### src/rtl/mem_bus_pkg.sv
// Shared types for the two-port memory bus arbiter.
package mem_bus_pkg;

   typedef enum logic [1:0] {
      StIdle,
      StIBus,
      StDBus,
      StResp
   } state_e;

   typedef enum logic {
      GRANT_I,
      GRANT_D
   } grant_e;

   localparam logic [1:0] SZ_WORD = 2'b00;
   localparam logic [1:0] SZ_HALF = 2'b01;
   localparam logic [1:0] SZ_BYTE = 2'b10;

endpackage

### src/rtl/mem_bus_watchdog.sv
// Bus-cycle watchdog: counts wait cycles and flags the edge that would reach TIMEOUT.
module mem_bus_watchdog #(
   parameter int unsigned TIMEOUT = 255
) (
   input  logic clk,
   input  logic rst,
   input  logic clear,
   input  logic enable,
   output logic expired
);

   localparam int unsigned CW = (TIMEOUT > 0) ? $clog2(TIMEOUT + 1) : 1;
   localparam logic [CW-1:0] LAST = CW'((TIMEOUT > 0) ? TIMEOUT - 1 : 0);

   logic [CW-1:0] count_q, count_d;

   // Next count: clear wins over enable.
   always_comb begin
      count_d = count_q;
      if (clear) begin
         count_d = '0;
      end else if (enable) begin
         count_d = count_q + 1'b1;
      end
   end

   // Counter register.
   always_ff @(posedge clk or negedge rst) begin
      if (!rst) begin
         count_q <= '0;
      end else begin
         count_q <= count_d;
      end
   end

   // Expiry is the edge on which the count would step to TIMEOUT; a zero TIMEOUT never fires.
   assign expired = (TIMEOUT != 0) && (count_q == LAST);

endmodule

### src/rtl/mem_bus_arbiter.sv
// Arbitrates the fetch and load/store ports onto one external bus with a watchdog abort.
module mem_bus_arbiter
   import mem_bus_pkg::*;
#(
   parameter int unsigned AW      = 32,
   parameter int unsigned DW      = 32,
   parameter int unsigned TIMEOUT = 255
) (
   input  logic          clk,
   input  logic          rst,
   input  logic          i_req,
   input  logic [AW-1:0] i_addr,
   output logic [DW-1:0] i_rdata,
   output logic          i_ready,
   input  logic          d_req,
   input  logic          d_write,
   input  logic [1:0]    d_size,
   input  logic [AW-1:0] d_addr,
   input  logic [DW-1:0] d_wdata,
   output logic [DW-1:0] d_rdata,
   output logic          d_ready,
   output logic          m_req,
   output logic          m_write,
   output logic [1:0]    m_size,
   output logic [AW-1:0] m_addr,
   output logic [DW-1:0] m_wdata,
   output logic          m_wdata_oe,
   input  logic [DW-1:0] m_rdata,
   input  logic          m_ack_n,
   output logic          bus_err,
   output logic [AW-1:0] err_addr
);

   state_e        state_q, state_d;
   grant_e        last_grant_q, last_grant_d;
   logic          m_req_q, m_req_d, m_write_q, m_write_d;
   logic [1:0]    m_size_q, m_size_d;
   logic [AW-1:0] m_addr_q, m_addr_d, err_addr_q, err_addr_d;
   logic [DW-1:0] m_wdata_q, m_wdata_d;
   logic [DW-1:0] i_rdata_q, i_rdata_d, d_rdata_q, d_rdata_d, bus_rdata;
   logic          i_ready_q, i_ready_d, d_ready_q, d_ready_d, bus_err_q, bus_err_d;
   logic          in_bus, wd_clear, wd_enable, wd_expired;

   assign in_bus    = (state_q == StIBus) || (state_q == StDBus);
   assign wd_clear  = (state_q == StIdle);
   assign wd_enable = in_bus && m_ack_n;

   mem_bus_watchdog #(
      .TIMEOUT(TIMEOUT)
   ) u_watchdog (
      .clk    (clk),
      .rst    (rst),
      .clear  (wd_clear),
      .enable (wd_enable),
      .expired(wd_expired)
   );

   // Arbitration, bus-cycle completion/abort and response pulses.
   always_comb begin
      state_d      = state_q;
      last_grant_d = last_grant_q;
      m_req_d      = m_req_q;
      m_write_d    = m_write_q;
      m_size_d     = m_size_q;
      m_addr_d     = m_addr_q;
      m_wdata_d    = m_wdata_q;
      i_rdata_d    = i_rdata_q;
      d_rdata_d    = d_rdata_q;
      err_addr_d   = err_addr_q;
      i_ready_d    = 1'b0;
      d_ready_d    = 1'b0;
      bus_err_d    = 1'b0;
      bus_rdata    = m_ack_n ? '0 : m_rdata;
      unique case (state_q)
         StIdle: begin
            // Under contention the port not served last time wins.
            if (d_req && (!i_req || (last_grant_q == GRANT_I))) begin
               m_req_d      = 1'b1;
               m_write_d    = d_write;
               m_size_d     = d_size;
               m_addr_d     = d_addr;
               m_wdata_d    = d_wdata;
               last_grant_d = GRANT_D;
               state_d      = StDBus;
            end else if (i_req) begin
               m_req_d      = 1'b1;
               m_write_d    = 1'b0;
               m_size_d     = SZ_WORD;
               m_addr_d     = i_addr;
               m_wdata_d    = '0;
               last_grant_d = GRANT_I;
               state_d      = StIBus;
            end
         end
         StIBus, StDBus: begin
            if (!m_ack_n || wd_expired) begin
               if (state_q == StIBus) begin
                  i_rdata_d = bus_rdata;
                  i_ready_d = 1'b1;
               end else begin
                  d_rdata_d = bus_rdata;
                  d_ready_d = 1'b1;
               end
               if (m_ack_n) begin
                  bus_err_d  = 1'b1;
                  err_addr_d = m_addr_q;
               end
               m_req_d   = 1'b0;
               m_write_d = 1'b0;
               state_d   = StResp;
            end
         end
         StResp:  state_d = StIdle;
         default: state_d = StIdle;
      endcase
   end

   // State and registered outputs.
   always_ff @(posedge clk or negedge rst) begin
      if (!rst) begin
         state_q      <= StIdle;
         last_grant_q <= GRANT_I;
         m_req_q      <= 1'b0;
         m_write_q    <= 1'b0;
         m_size_q     <= '0;
         m_addr_q     <= '0;
         m_wdata_q    <= '0;
         i_rdata_q    <= '0;
         d_rdata_q    <= '0;
         err_addr_q   <= '0;
         i_ready_q    <= 1'b0;
         d_ready_q    <= 1'b0;
         bus_err_q    <= 1'b0;
      end else begin
         state_q      <= state_d;
         last_grant_q <= last_grant_d;
         m_req_q      <= m_req_d;
         m_write_q    <= m_write_d;
         m_size_q     <= m_size_d;
         m_addr_q     <= m_addr_d;
         m_wdata_q    <= m_wdata_d;
         i_rdata_q    <= i_rdata_d;
         d_rdata_q    <= d_rdata_d;
         err_addr_q   <= err_addr_d;
         i_ready_q    <= i_ready_d;
         d_ready_q    <= d_ready_d;
         bus_err_q    <= bus_err_d;
      end
   end

   assign m_req      = m_req_q;
   assign m_write    = m_write_q;
   assign m_size     = m_size_q;
   assign m_addr     = m_addr_q;
   assign m_wdata    = m_wdata_q;
   assign m_wdata_oe = m_req_q & m_write_q;
   assign i_rdata    = i_rdata_q;
   assign d_rdata    = d_rdata_q;
   assign i_ready    = i_ready_q;
   assign d_ready    = d_ready_q;
   assign bus_err    = bus_err_q;
   assign err_addr   = err_addr_q;

endmodule

### config.mk
export PLATFORM = asap7
export DESIGN_NAME = mem_bus_arbiter
export DESIGN_NICKNAME = d
export VERILOG_FILES = /design/src/rtl/mem_bus_pkg.sv /design/src/rtl/mem_bus_watchdog.sv /design/src/rtl/mem_bus_arbiter.sv
export SDC_FILE = /design/constraint.sdc
export NUM_CORES = 1
export LEC_CHECK = 0
export BUFFER_PORTS_ARGS = -buffer_cell BUFx2_ASAP7_75t_R
export CAP_MARGIN = 10
export CORE_ASPECT_RATIO = 0.75
export CORE_UTILIZATION = 56
export CORNER = BC
export DETAILED_ROUTE_END_ITERATION = 12
export GPL_TIMING_DRIVEN = 0
export HOLD_SLACK_MARGIN = 15.0
export PLACE_DENSITY = 0.92
export SLEW_MARGIN = 25
export SYNTH_ARGS = -nofsm -noshare
export SYNTH_HDL_FRONTEND = slang
export SYNTH_SLANG_ARGS = --single-unit
### constraint.sdc
# times in ps, capacitances in fF
create_clock -name clk -period 390 [get_ports clk]
set_input_delay 39 -clock clk [delete_from_list [all_inputs] [get_ports clk]]
set_output_delay 39 -clock clk [all_outputs]
set_load 1 [all_outputs]
==> qor.yml, run 1 <==
holdPathEnd: "m_addr[30]"
ir_drop_mv: 8.60
p_per_area_mw_per_mm2: 18600
regArea_sq_um: 67.5
portBuffers: 303
die_h_um: 14.5
drt_iter0_drc: 391
htreeDepth: 4
synth_top_area_share_pct: 58.1
setup_viol: 0
worstPathMaxFanout: 10
core_area_sq_um: 201
p_leak_uw: 0.0791
grt_pass1_wl_mm: 6.31
initial_core_util_pct: 57.7
grtUsageTotal_pct: 18.8
wl_per_cell_um: 2.58
reg2regPathDepth: 5
wirelength_mm: 4.25
netlist_area_sq_um: 116
required_ps: 438
cap_violations: 0
nFillCells: 678
min_period_ps: 234
finalHoldViolCount: 0
die-area_sq_um: 270
reg2reg_from: "u_watchdog.count_q[4]"
ys_top_cells_by_area: "DFFASRHQNx1 (58%), AO32x1 (10%), INVx1 (6.7%)"
clk_pin_slew_worst_paths_ps: 14
period_share_pct: 60.0
vias: 12358
synth_async_sr_flop_share_pct: 100
yosysTopAreaCell: "DFFASRHQNx1"
core.rowCount: 45
p_int_uw: 2070
ctsLongestPathBuffers: 2
drtAntennaViolNets: 0
status: "finished clean"
remaining_drc_errors: 0
switching_share_pct: 36.9
p_seq_share_pct: 33.1
area_growth_pct: 51.6
root_buffer: "BUFx4"
die_w_um: 18.6
dr.pass1.iters: 4
drive_gt1_share_pct: 51.4
cts.sinks: 178
multi_input_area_sq_um: 35.8
ys_warn_count: 1
crit_start: "u_watchdog.count_q[4]"
io_pins: 304
ys_ff_latch: 178
worstSetupEndpointType: "flop"
crit_arrival_ps: 282
worstSetupPathType: "reg -> reg"
synth-main-ff-cell: "DFFASRHQNx1"
routabilityCongestion: 0.596
worstSetupStartpointType: "flop"
dpl.hpwl_mm: 2.38
grt_pass1_vias: 11280
fmax_mhz: 4270
final_net_count: 1679
ys_types: 24
grt_max_degree: 73
overflow: 0
yosys-top-cells-count: "DFFASRHQNx1 (178), INVx1 (178), AO32x1 (101)"
r2r_slack_ps: 156
seq_area_frac_synth_pct: 58.1
tns_ps: 0
clkPwrFrac_pct: 18.5
min_path_type: "in -> reg"
power_frac_comb_pct: 48.4
min_from: "i_addr[30]"
syn-mean-instance-area_sq_um: 0.152
p_switching_uw: 1210
routed_via_density: 7.51
rsz0062_at_grt: "false"
finish.utilization_pct: 87.4
worstReg2RegEnd: "err_addr[1]"
syn_inst: 765
tightestPinTransition_ps: 128
cts_tree: "done"
slew_headroom_pct: 60.1
drv_slew: 0
n_antenna_cell: 0
cts_buffers: 17
clkLatencyLatePin_ps: 64
skew_ps: 4.47
whs_path_depth: 4
-- kinds of logic after synthesis --
group                    share of synthesized area (%)
AND/OR/NAND/NOR                                   4.62
AO/OA/AOI/OAI                                     25.5
buffers and inverters                             11.1
XOR/XNOR                                         0.552
flip-flops                                        58.1
other                                           0.0376
adder cells (fa/ha/maj)                          0.113
-- metal layers --
layer	routed length, um	vias up	track usage, %
M1	-	4008	-
M2	993	6162	38.2
M3	2050	1857	38.4
M4	894	323	8.37
M5	307	6	7.97
M6	1	2	0
M7	3	-	0.127
-- how the worst max path moves through the flow --
stage                   end  depth (start not counted)
2_1_floorplan   err_addr[0]                          5
3_5_place_dp   err_addr[22]                          5
4_1_cts         err_addr[1]                          5
6_report        err_addr[1]                          5
5_1_grt         err_addr[1]                          5
3_3_place_gp        i_ready                          1
-- stage by stage --
step	power, uW	hold slack, ps	worst slack (ps)	cells	instance area (sq um)
after floorplan	1950	22.1	192	942	124
after global placement	2390	46.0	128	1335	149
after detailed placement	2410	46.3	168	1337	149
after CTS	3170	15.1	165	1641	176
after global routing	3340	15.0	152	1646	176
final	3280	16.7	156	1646	176
-- flip-flops by register name (all words and copies together), names as in the netlist, 2 cells and up --
register and flops:
d_rdata 32, err_addr 32, i_rdata 32, m_addr 32
m_size 2, m_wdata 32, state_q 2, u_watchdog.count_q 8
-- power by group through the flow --
stage | clock (uW) | sequential [uW] | combinational, uW
6_report | 606 | 1090 | 1590
3_3_place_gp | 0 | 1080 | 1300
3_5_place_dp | 0 | 1080 | 1320
4_1_cts | 596 | 1070 | 1500
5_1_grt | 620 | 1090 | 1630
2_1_floorplan | 0 | 1070 | 883
-- final cells by class --
type	count	share of cell area [%]
Tap cell	90	1.49
Tie cell	178	4.42
Sequential cell	178	38.3
Clock inverter	13	1.66
Buffer	64	2.91
Inverter	178	4.42
Clock buffer	19	2.09
Timing Repair Buffer	582	24.4
Multi-Input combinational cell	344	20.3
-- cells in the final DEF (no fill, tap or decap) --
cell type and n:
OAI21x1 5, BUFx16f 2, BUFx6f 6, OA31x2 1, TIEHIx1 178, AND3x1 3
OR3x2 2, OR4x1 2, INVx4 1, AO21x1 68, BUFx5 1, CKINVDCx6p67 3
MAJx2 1, BUFx2 637, AND2x2 7, OA211x2 34, INVx5 5, BUFx12 1
BUFx4 1, CKINVDCx8 2, DFFASRHQNx1 178, XOR2x2 3, XNOR2x2 1, CKINVDCx5p33 2
OR5x1 2, OR3x1 35, INVx1 178, BUFx10 16, NAND2x1 3, OR2x2 3
OA21x2 70, BUFx3 1, AO32x1 101, NOR2x1 3
-- what timing repair did --
| action | 4_1_cts | 5_1_grt |
|---|---|---|
| hold endpoints to repair | 166 | 5 |
| setup endpoints to repair | 0 | 0 |
| hold buffers | 272 | 5 |
| setup buffers | 0 | 0 |
| resized for setup | 0 | 0 |
-- worst max-delay path: stages, from the launching register on --
cell and delay [ps]:
DFFASRHQNx1 54, OR5x1 43, OR3x1 38, NOR2x1 28, BUFx2 31, OA21x2 21
No activity file was read; power rests on OpenSTA's default activity.
==> run 2: changes to the inputs <==
--- a/config.mk
+++ b/config.mk
@@ -8,12 +8,12 @@
 export BUFFER_PORTS_ARGS = -buffer_cell BUFx2_ASAP7_75t_R
 export CAP_MARGIN = 10
 export CORE_ASPECT_RATIO = 0.75
-export CORE_UTILIZATION = 56
+export CORE_UTILIZATION = 52
 export CORNER = BC
 export DETAILED_ROUTE_END_ITERATION = 12
 export GPL_TIMING_DRIVEN = 0
 export HOLD_SLACK_MARGIN = 15.0
-export PLACE_DENSITY = 0.92
+export PLACE_DENSITY = 0.87
 export SLEW_MARGIN = 25
 export SYNTH_ARGS = -nofsm -noshare
 export SYNTH_HDL_FRONTEND = slang
==> constraint.sdc (replaced) <==
# times in ps, capacitances in fF
create_clock -name clk -period 250 [get_ports clk]
set_input_delay 25 -clock clk [delete_from_list [all_inputs] [get_ports clk]]
set_output_delay 25 -clock clk [all_outputs]
set_load 1 [all_outputs]
==> qor.yml, run 2 (synthesis gave the netlist of run 1 again) <==
finish.utilization_pct: 85.0  # -2.4 points
setup_viol: 0  # unchanged
fmax_mhz: 4360  # +2.1%
drv_slew: 0  # unchanged
grt_pass1_vias: 10912  # -3.3%
min_period_ps: 229  # -4.73 ps
drtAntennaViolNets: 0  # unchanged
crit_start: "u_watchdog.count_q[4]"
reg2reg_from: "u_watchdog.count_q[4]"
routabilityCongestion: 0.595  # -0.13%
period_share_pct: 91.8  # +32 points
htreeDepth: 4  # unchanged
final_cell_count_no_fill: 1776  # +7.9%
switching_share_pct: 37.0  # about the same
grtUsageTotal_pct: 16.3  # -2.5 points
nFillCells: 762  # +12%
placedCellCount: 1342  # +0.37%
initial_core_util_pct: 53.2  # -4.5 points
p_per_area_mw_per_mm2: 28000  # +51%
die-area_sq_um: 288  # +6.7%
p_leak_uw: 0.0848  # +7.2%
crit_arrival_ps: 278  # -4 ps
portBuffers: 303  # unchanged
core_area_sq_um: 219  # +8.5%
tns_ps: 0  # unchanged
die_w_um: 19.3  # +3.4%
regArea_sq_um: 67.5  # unchanged
worstPathMaxFanout: 10  # unchanged
area_growth_pct: 60.0
worstSetupEndpointType: "flop"
finalHoldViolCount: 0  # unchanged
worstSetupPathType: "reg -> reg"
clkLatencyLatePin_ps: 67  # +3 ps
n_antenna_cell: 0  # unchanged
fin_ws_ps: 20.6  # -135 ps
power_frac_comb_pct: 49.4  # +1.0 points
grt_max_degree: 59  # -19%
drive_gt1_share_pct: 55.1  # +3.6 points
worstSetupStartpointType: "flop"
hold_slack_ps: 12.1  # -4.56 ps
cts.sinks: 178  # unchanged
overflow: 0  # unchanged
status: "finished clean"
dr.pass1.iters: 4  # unchanged
root_buffer: "BUFx4"
core.rowCount: 47  # +4.4%
skew_ps: 5.93  # +1.45 ps
clkPwrFrac_pct: 18.2  # -0.3 points
p_seq_share_pct: 32.5  # -0.6 points
dpl.hpwl_mm: 2.40  # +0.85%
required_ps: 298  # -139 ps
cap_violations: 0  # unchanged
die_h_um: 14.9  # +3.3%
final_common_cell: "BUFx2"
vias: 12932  # +4.6%
drt_iter0_drc: 371  # -5.1%
slew_headroom_pct: 56.2  # -3.9 points
cts_buffers: 17  # unchanged
min_path_type: "in -> async"
wirelength_mm: 4.40  # +3.6%
multi_input_area_sq_um: 35.8  # unchanged
tightestPinTransition_ps: 140  # +12.4 ps
rsz0062_at_grt: "false"
clk_pin_slew_worst_paths_ps: 20  # +6 ps
wl_per_cell_um: 2.48  # -4.0%
p_switching_uw: 1930  # +59%
cts_tree: "done"
reg2regPathDepth: 5  # unchanged
p_int_uw: 3280  # +59%
routed_via_density: 7.28  # -3.0%
ir_drop_mv: 10.4  # +21%
final_net_count: 1805  # +7.5%
dp_slack_ps: 29.5  # -139 ps
remaining_drc_errors: 0  # unchanged
io_pins: 304  # unchanged
grt_pass1_wl_mm: 5.88  # -6.9%
ctsLongestPathBuffers: 2  # unchanged
final_cell_mix: "BUFx2 (762), INVx1 (178), DFFASRHQNx1 (178), TIEHIx1 (178), AO32x1 (101)"
[run 2: final timing paths]
| kind | slack [ps] | to |
|---|---|---|
| max in group asynchronous | 84 | i_rdata[29] |
| max | 21 | err_addr[1] |
| min in group clk | 17 | state_q[1] |
| min reg2reg | 47 | i_rdata[23] |
| max reg2reg | 21 | err_addr[1] |
| min | 12 | m_wdata[5] |
[run 2: routing by layer]
layer	track usage [%]	vias up	wire length [um]
M1	-	4260	-
M2	33.2	6503	1060
M3	33.4	1801	2170
M4	6.79	366	826
M5	7.00	2	341
M6	0	0	0
M7	0	-	0
[run 2: stage by stage]
| stage | power [uW] | cell area [sq um] |
|---|---|---|
| global route | 5310 | 186 |
| CTS | 4970 | 177 |
| finish | 5210 | 186 |
| detailed placement | 3760 | 150 |
| global placement | 3730 | 149 |
| floorplan | 3050 | 124 |
[run 2: power by group through the flow]
stage                     logic [uW]  registers [uW]  clock network (uW)
after floorplan                 1380            1670                   0
after global placement          2040            1690                   0
after detailed placement        2070            1690                   0
after CTS                       2370            1670                 931
after global routing            2640            1700                 969
final                           2570            1690                 946
[run 2: cell type report]
class	instances	share of cell area, %
Buffer	64	2.75
Clock buffer	19	1.95
Clock inverter	13	1.71
Inverter	178	4.19
Multi-Input combinational cell	344	19.2
Sequential cell	178	36.3
Tap cell	94	1.47
Tie cell	178	4.19
Timing Repair Buffer	708	28.2
[run 2: critical path: stages, from the launching register on]
cell and delay [ps]:
DFFASRHQNx1 52, OR5x1 42, OR3x1 38, NOR2x1 27
BUFx2 31, OA21x2 21
[run 2: timing repair]
item	4_1_cts	5_1_grt
resized for setup	0	0
hold endpoints to repair	212	70
setup buffers	0	0
hold buffers	276	126
==> run 3: changes to the inputs <==
--- a/config.mk
+++ b/config.mk
@@ -5,7 +5,7 @@
 export SDC_FILE = /design/constraint.sdc
 export NUM_CORES = 1
 export LEC_CHECK = 0
-export BUFFER_PORTS_ARGS = -buffer_cell BUFx2_ASAP7_75t_R
+export BUFFER_PORTS_ARGS = -buffer_cell BUFx4_ASAP7_75t_R
 export CAP_MARGIN = 10
 export CORE_ASPECT_RATIO = 0.75
 export CORE_UTILIZATION = 52
==> qor.yml, run 3 (synthesis gave the netlist of run 1 again) <==
worstSetupPathType: "reg -> reg"
n_antenna_cell: 0  # unchanged
grtUsageTotal_pct: 16.5  # +0.22 points
drtAntennaViolNets: 0  # unchanged
cts_hold_buf: 275  # -0.36%
p_per_area_mw_per_mm2: 28800  # +2.7%
worstReg2RegEnd: "err_addr[1]"
worstSetupStartpointType: "flop"
drt_iter0_drc: 405  # +9.2%
cap_violations: 0  # unchanged
core_area_sq_um: 219  # unchanged
finalHoldViolCount: 0  # unchanged
die_w_um: 19.3  # unchanged
worstPathMaxFanout: 10  # unchanged
m2_length_mm: 1.10  # +3.2%
routabilityCongestion: 0.590  # -0.91%
overflow: 0  # unchanged
grt_pass1_wl_mm: 5.97  # +1.6%
grt_max_degree: 66  # +12%
ctsLongestPathBuffers: 2  # unchanged
core.rowCount: 47  # unchanged
area_growth_pct: 61.5
setup_viol: 0  # unchanged
final_cell_mix: "BUFx2 (367), BUFx4 (303), INVx1 (178), DFFASRHQNx1 (178), TIEHIx1 (178)"
tightestPinTransition_ps: 186  # +45.8 ps
cts_setup_buffers: 0  # unchanged
grt_pass1_vias: 10878  # -0.31%
tns_ps: 0  # unchanged
portBuffers: 303  # unchanged
fmax_mhz: 4330  # -0.77%
min_period_ps: 231  # +1.77 ps
routed_via_density: 7.30  # +0.21%
crit_chain: "OR5x1 > OR3x1 > NOR2x1 > BUFx2 > OA21x2"
dr.pass1.iters: 4  # unchanged
clk_pin_slew_worst_paths_ps: 19  # about the same
crit_slowest_cell: "DFFASRHQNx1"
holdPathEnd: "m_wdata[8]"
wl_m4_um: 827  # +0.12%
skew_ps: 5.30  # -0.629 ps
vias: 12273  # -5.1%
m3_length_mm: 2.08  # -4.5%
remaining_drc_errors: 0  # unchanged
finish.utilization_pct: 85.8  # +0.79 points
required_ps: 298  # about the same
clkLatencyLatePin_ps: 66  # about the same
drv_slew: 0  # unchanged
p_leak_uw: 0.0899  # +6.0%
cts-resized-gates: 0  # unchanged
die_h_um: 14.9  # unchanged
rsz0062_at_grt: "false"
min_path_type: "in -> reg"
final_net_count: 1711  # -5.2%
crit_arrival_ps: 279  # about the same
initial_core_util_pct: 53.2  # unchanged
wl_per_cell_um: 2.51  # +1.3%
reg2regPathDepth: 5  # unchanged
reg2reg_from: "u_watchdog.count_q[4]"
r2r_slack_ps: 19  # -2 ps
io_pins: 304  # unchanged
dpl.hpwl_mm: 2.42  # +0.67%
ir_drop_mv: 9.42  # -9.2%
cts_buffers: 17  # unchanged
wirelength_mm: 4.23  # -4.0%
cts_tree: "done"
whs_path_depth: 5
status: "finished clean"
slew_headroom_pct: 41.9  # -14 points
root_buffer: "BUFx4"
min_from: "d_wdata[8]"
final_common_cell: "BUFx2"
cts.sinks: 178  # unchanged
p_total_uw: 5400  # +3.7%
die-area_sq_um: 288  # unchanged
hold_slack_ps: 15.0  # +2.83 ps
drive_gt1_share_pct: 52.4  # -2.7 points
cpPeakStageDelay_ps: 52  # about the same
period_share_pct: 92.5  # +0.71 points
htreeDepth: 4  # unchanged
worstSetupEndpointType: "flop"
[run 3: cell count changes in the layout (fill, tap and decap cells not counted)]
| cell | delta |
|---|---|
| BUFx16f | -1 |
| BUFx2 | -395 |
| BUFx4 | +302 |
| CKINVDCx5p33 | -1 |
| CKINVDCx6p67 | +1 |
[run 3: how the worst max path moves through the flow]
stage / slack, ps / end / depth (start not counted) / from
3_5_place_dp: 27 / err_addr[1] / 5 / u_watchdog.count_q[4]
2_1_floorplan: 52 / err_addr[0] / 5 / u_watchdog.count_q[4]
6_report: 19 / err_addr[1] / 5 / u_watchdog.count_q[4]
4_1_cts: 22 / err_addr[0] / 5 / u_watchdog.count_q[4]
5_1_grt: 13 / err_addr[0] / 5 / u_watchdog.count_q[4]
3_3_place_gp: 31 / err_addr[27] / 5 / u_watchdog.count_q[4]
[run 3: per-layer routing]
metal | vias up | share of wire [%] | track usage [%]
M1 | 4072 | - | -
M2 | 6272 | 26 | 35.1
M3 | 1674 | 49 | 33.5
M4 | 247 | 20 | 7.00
M5 | 4 | 5.3 | 5.90
M6 | 4 | 0 | 0
M7 | - | 0.047 | 0
[run 3: power breakdown]
| group | internal, uW | total [uW] | switching [uW] |
|---|---|---|---|
| logic | 1530 | 2760 | 1230 |
| clock network | 452 | 948 | 496 |
| registers | 1530 | 1690 | 162 |
[run 3: final cells by class]
type / instances / area, sq um
Clock buffer: 19 / 3.62
Tap cell: 94 / 2.74
Tie cell: 178 / 7.79
Timing Repair Buffer: 614 / 54.1
Clock inverter: 13 / 3.21
Fill cell: 745 / 31.0
Sequential cell: 178 / 67.5
Multi-Input combinational cell: 344 / 35.8
Inverter: 178 / 7.79
Buffer: 64 / 5.12
[run 3: critical path, delay by kind of cell (launching register included)]
family,cells,cell delay (ps)
AOI/OAI and AO/OA,1,21
and+or+nand+nor,3,108
DFF,1,52
buffers and inverters,1,30
[run 3: stage by stage]
stage | setup WS (ps) | cells | area [sq um]
2_1_floorplan | 52.0 | 942 | 124
3_3_place_gp | 31.1 | 1339 | 158
3_5_place_dp | 27.5 | 1341 | 158
4_1_cts | 22.1 | 1648 | 185
5_1_grt | 12.9 | 1682 | 188
6_report | 18.8 | 1682 | 188
